[src/rtl/dual_lane_deser.sv]
// -----------------------------------------------------------------------------
// dual_lane_deser
//
// Two-lane bit-serial receiver. Each lane collects DW serial bits, LSB first,
// into a private shift register. A finished word goes to an output register
// that has a valid/ready handshake. The transmitter sends the complement of
// each word, so the receiver stores each bit inverted and restores the
// original value.
//
// Build option:
//   DESER_INVERT_EN  defined   -> each received bit is complemented before
//                                 storage (normal link mode).
//                    undefined -> bits are stored unmodified (raw
//                                 deserializer). Handshake and timing are
//                                 identical in both modes.
//
// Ports (x = 0 / 1):
//   clk          in   rising-edge clock
//   rst_n        in   asynchronous active-low reset
//   inx_valid    in   serial bit present on lane x
//   inx          in   serial data bit for lane x
//   inx_ready    out  lane x accepts a bit this cycle (registered state only)
//   outx_valid   out  assembled word available on lane x
//   outx         out  assembled word for lane x (DW bits)
//   outx_ready   in   consumer accepts the word on lane x
//
// The two lanes are separate instances of dual_lane_deser_lane and share no
// state. A stall on one lane therefore cannot affect the other.
// -----------------------------------------------------------------------------

// One receive lane: bit counter, shift register, output register and a
// two-state flow-control FSM.
module dual_lane_deser_lane #(
   parameter int DW = 8
) (
   input  logic          clk,
   input  logic          rst_n,
   input  logic          in_valid,
   input  logic          in_bit,
   output logic          in_ready,
   output logic          out_valid,
   output logic [DW-1:0] out_data,
   input  logic          out_ready
);

   localparam int CW = (DW > 1) ? $clog2(DW) : 1;
   localparam logic [CW-1:0] CNT_LAST = CW'(DW - 1);

   // COLLECT: shifting bits in. HOLD: sh_q holds a complete word that
   // waits for the output register to free up.
   typedef enum logic [0:0] {
      ST_COLLECT = 1'b0,
      ST_HOLD    = 1'b1
   } state_t;

   state_t        state_q, state_d;
   logic [CW-1:0] cnt_q, cnt_d;
   logic [DW-1:0] sh_q, sh_d;
   logic [DW-1:0] out_q, out_d;
   logic          out_valid_q, out_valid_d;
   logic          accept_s;
   logic          pop_s;

   // Polarity applied to each received bit before it is stored.
   function automatic logic store_bit(input logic b);
`ifdef DESER_INVERT_EN
      return ~b;
`else
      return b;
`endif
   endfunction

   // The ready signal comes only from the registered state, so it never
   // depends combinationally on out_ready.
   assign in_ready  = (state_q == ST_COLLECT);
   assign out_valid = out_valid_q;
   assign out_data  = out_q;

   assign accept_s = in_valid && (state_q == ST_COLLECT);
   assign pop_s    = out_valid_q && out_ready;

   // Next-state logic: bit capture, word completion and output handshake.
   always_comb begin
      state_d     = state_q;
      cnt_d       = cnt_q;
      sh_d        = sh_q;
      out_d       = out_q;
      out_valid_d = out_valid_q;

      // A pop empties the output unless a new word refills it below.
      if (pop_s) begin
         out_valid_d = 1'b0;
      end else begin
         out_valid_d = out_valid_q;
      end

      case (state_q)
         ST_COLLECT: begin
            if (accept_s) begin
               sh_d[cnt_q] = store_bit(in_bit);
               if (cnt_q == CNT_LAST) begin
                  cnt_d = '0;
                  // The output register is free when it is empty, or when it
                  // is popped on this same edge (replacement with no bubble).
                  if (!out_valid_q || out_ready) begin
                     out_d       = sh_d;
                     out_valid_d = 1'b1;
                  end else begin
                     state_d = ST_HOLD;
                  end
               end else begin
                  cnt_d = cnt_q + CW'(1);
               end
            end else begin
               cnt_d = cnt_q;
            end
         end
         ST_HOLD: begin
            // Here out_valid_q is 1, so a pop is just out_ready.
            if (pop_s) begin
               out_d       = sh_q;
               out_valid_d = 1'b1;
               state_d     = ST_COLLECT;
            end else begin
               state_d = ST_HOLD;
            end
         end
         default: begin
            state_d = ST_COLLECT;
         end
      endcase
   end

   // State register with asynchronous reset. A reset drops any partial or
   // held word.
   always_ff @(posedge clk or negedge rst_n) begin
      if (!rst_n) begin
         state_q     <= ST_COLLECT;
         cnt_q       <= '0;
         sh_q        <= '0;
         out_q       <= '0;
         out_valid_q <= 1'b0;
      end else begin
         state_q     <= state_d;
         cnt_q       <= cnt_d;
         sh_q        <= sh_d;
         out_q       <= out_d;
         out_valid_q <= out_valid_d;
      end
   end

endmodule

// Top level: two independent lanes.
module dual_lane_deser #(
   parameter int DW = 8
) (
   input  logic          clk,
   input  logic          rst_n,
   input  logic          in0_valid,
   input  logic          in0,
   output logic          in0_ready,
   output logic          out0_valid,
   output logic [DW-1:0] out0,
   input  logic          out0_ready,
   input  logic          in1_valid,
   input  logic          in1,
   output logic          in1_ready,
   output logic          out1_valid,
   output logic [DW-1:0] out1,
   input  logic          out1_ready
);

   dual_lane_deser_lane #(.DW(DW)) u_lane0 (
      .clk       (clk),
      .rst_n     (rst_n),
      .in_valid  (in0_valid),
      .in_bit    (in0),
      .in_ready  (in0_ready),
      .out_valid (out0_valid),
      .out_data  (out0),
      .out_ready (out0_ready)
   );

   dual_lane_deser_lane #(.DW(DW)) u_lane1 (
      .clk       (clk),
      .rst_n     (rst_n),
      .in_valid  (in1_valid),
      .in_bit    (in1),
      .in_ready  (in1_ready),
      .out_valid (out1_valid),
      .out_data  (out1),
      .out_ready (out1_ready)
   );

endmodule

[config.mk]
export PLATFORM = ihp-sg13g2
export DESIGN_NAME = dual_lane_deser
export DESIGN_NICKNAME = d
export VERILOG_FILES = /design/src/rtl/dual_lane_deser.sv
export SDC_FILE = /design/constraint.sdc
export NUM_CORES = 1
export LEC_CHECK = 0
export ABC_AREA = 1
export BUFFER_PORTS_ARGS = -buffer_cell sg13g2_buf_4
export CORE_MARGIN = 22
export CORE_UTILIZATION = 30
export DETAILED_ROUTE_END_ITERATION = 12
export GPL_TIMING_DRIVEN = 0
export RECOVER_POWER = 50
export SYNTH_ARGS = -nofsm -noshare
export SYNTH_HDL_FRONTEND = slang
export SYNTH_SLANG_ARGS = --single-unit
[constraint.sdc]
create_clock -name clk -period 1.38 [get_ports clk]
set_input_delay 0.138 -clock clk [delete_from_list [all_inputs] [get_ports clk]]
set_output_delay 0.138 -clock clk [all_outputs]
set_load 0.03 [all_outputs]
==> impl_metrics.tcl <==
set metrics [dict create \
    status "completed" \
    place_ws_ps 58.1 \
    slew_viol_final 0 \
    yosys_warnings 1 \
    syn_area_per_cell_sq_um 14.5 \
    clock_path_buffers 2 \
    dp_hpwl_mm 6.25 \
    grt_max_degree 9 \
    core-area_sq_um 13800 \
    synthCells 289 \
    drtIter0Drc 177 \
    num_rows 31 \
    syn_to_final_growth_pct 15.8 \
    die_y_microns 162 \
    hold_viol 0 \
    min_period_ps 1260 \
    firstDrtPassIters 4 \
    cts_htree_levels 3 \
    start_util_pct 30.3 \
    ir_drop_uv 9800 \
    hp-class "input port to register" \
    crit_start "u_lane1.cnt_q[1]" \
    p_leak_uw 0.580 \
    p_int_uw 3440 \
    synth_seq_cells 42 \
    nets 356 \
    wl_per_cell_microns 23.1 \
    worstMarginPinSlew_ps 247 \
    p_switching_uw 1590 \
    vias_per_cell 5.91 \
    die_area_sq_um 26300 \
    io_buffers 27 \
    max-cap-violations 0 \
    start_kind "register" \
    antenna_found_initial 0 \
    io_pins 28 \
    overflow 0 \
    num_vias 2079 \
    grt_pass1_vias 2032 \
    post_cts.repair.setup_buffers 0 \
    period_share_pct 91.5 \
    clock.fmax_mhz 792 \
    yosysSeqAreaShare_pct 49.2 \
    layout-drive-gt1-share_pct 15.3 \
    worstPathMaxFanout 8 \
    numCtsBuffers 9 \
    seq_power_share_pct 50.6 \
    drv_fanout 0 \
    grt_pass1_wl_mm 13.1 \
    syn_area_sq_um 4180 \
    grt.total_usage_pct 4.43 \
    drc 0 \
    p_comb_share_pct 38.5 \
    place_congestion 0.482 \
    worstPathRequired_ps 1490 \
    critical_path_arrival_ps 1380 \
    clk_pin_slew_ps 50 \
    endpoint_kind "register" \
    mostFrequentLayoutCell "nand2_1" \
    finalSetupViolCount 0 \
    fillers 912 \
    final_util_pct 35.1 \
    reg2reg_from "u_lane1.cnt_q[1]" \
    hold_ws_ps 57.1 \
    clock_power_share_pct 10.9 \
    diodes 0 \
    root_buffer "buf_4" \
    hp-start "out1_ready" \
    layout_common_cells "nand2_1, nand3_1, dfrbpq_1, buf_4, buf_1" \
    clock-sinks 42 \
    synth_nets 297 \
    finalSetupTns_ps 0 \
    rsz0062_at_grt "no" \
    setup_slack_ps 117 \
    nWellTaps 0 \
    ys_types 21 \
    ant_nets 0 \
    critPathKind "register to register" \
    tritoncts "built" \
    cellPowerDensity_nw_per_um2 1040 \
    fin_skew_ps 5.28 \
    slew_headroom_pct 90.2 \
    wl_mm 8.15 \
    clk_latency_ps 230 \
    die_x_microns 162 \
    sw_frac_of_total_pct 31.7 \
]
[final timing paths]
| kind | end | slack [ps] | depth (start not counted) |
|---|---|---|---|
| setup / recovery | u_lane1.out_data[2] | 120 | 10 |
| hold / removal | u_lane1.state_q | 60 | 2 |
| setup reg to reg | u_lane1.out_data[2] | 120 | 10 |
| hold reg to reg | u_lane1.out_data[3] | 290 | 2 |
| max in group asynchronous | u_lane0.out_data[1] | 750 | 3 |
| min in group asynchronous | u_lane1.sh_q[6] | 220 | 2 |
[flip-flops by register name, indices dropped and copies added (netlist names)]
register           cells
u_lane0.sh_q           8
u_lane0.out_valid      1
u_lane1.out_data       8
u_lane1.sh_q           8
u_lane0.cnt_q          3
u_lane0.out_data       8
u_lane0.state_q        1
u_lane1.out_valid      1
u_lane1.cnt_q          3
u_lane1.state_q        1
[worst max-delay path, cell delays in order, from the launching register on]
cell and delay (ps):
dfrbpq_1 200, buf_8 70, buf_1 150, nand2_2 100, nor2b_2 100, nand2_2 70
nand2_2 70, nand2_2 80, buf_2 150, nand2b_1 60, nor2b_1 90
[per-layer routing]
| layer | GRT usage (%) | routed length [microns] | vias up |
|---|---|---|---|
| Metal5 | 0 | 0 | - |
| Metal3 | 6.65 | 3590 | 46 |
| Metal1 | - | - | 1097 |
| Metal2 | 11.7 | 4170 | 936 |
| Metal4 | 0 | 388 | 0 |
[through the flow]
| stage | std cells | area [sq um] | power (uW) |
|---|---|---|---|
| floorplan | 289 | 4180 | 3880 |
| global placement | 316 | 4570 | 4450 |
| detailed placement | 337 | 4720 | 4560 |
| CTS | 352 | 4890 | 5120 |
| global route | 352 | 4840 | 5340 |
| finish | 352 | 4840 | 5030 |
[power groups by stage]
| stage | registers (uW) | clock network, uW | logic (uW) |
|---|---|---|---|
| 2_1_floorplan | 2740 | 0 | 1140 |
| 3_3_place_gp | 2560 | 0 | 1890 |
| 3_5_place_dp | 2570 | 0 | 1980 |
| 4_1_cts | 2560 | 565 | 2000 |
| 5_1_grt | 2590 | 613 | 2140 |
| 6_report | 2550 | 548 | 1940 |
[synth_stat cells, drive strengths merged]
cell / number / share of area [%]
a21oi: 6 / 1.3
a22oi: 2 / 0.52
buf: 12 / 4.3
dfrbpq: 42 / 49
inv: 23 / 3.2
nand2: 80 / 15
nand2b: 15 / 3.3
nand3: 42 / 9.1
nand3b: 2 / 0.61
nand4: 10 / 2.6
nor2: 24 / 4.2
nor2b: 12 / 2.8
nor3: 1 / 0.22
o21ai: 16 / 3.5
xnor2: 2 / 0.69
[repair_timing]
item,4_1_cts,5_1_grt
hold buffers,0,0
resized for setup,0,2
setup endpoints to repair,0,8
[final cells by class]
class / instances / area (sq um) / area share, %
clock buffer: 9 / 131 / 2.70
multi-input combinational: 212 / 1810 / 37.4
buffer: 12 / 178 / 3.67
inverter: 23 / 134 / 2.77
clock inverter: 6 / 32.7 / 0.675
timing repair buffer: 48 / 497 / 10.3
sequential: 42 / 2060 / 42.5
[logic make-up after synthesis]
group	count (synthesis)	share of synthesized area, %
AND/OR/NAND/NOR	186	37.3
XOR/XNOR	2	0.694
AO/OA/AOI/OAI	24	5.29
buffers and inverters	35	7.47
flip-flops	42	49.2
Note: power is estimated with default switching activity, not from simulation.
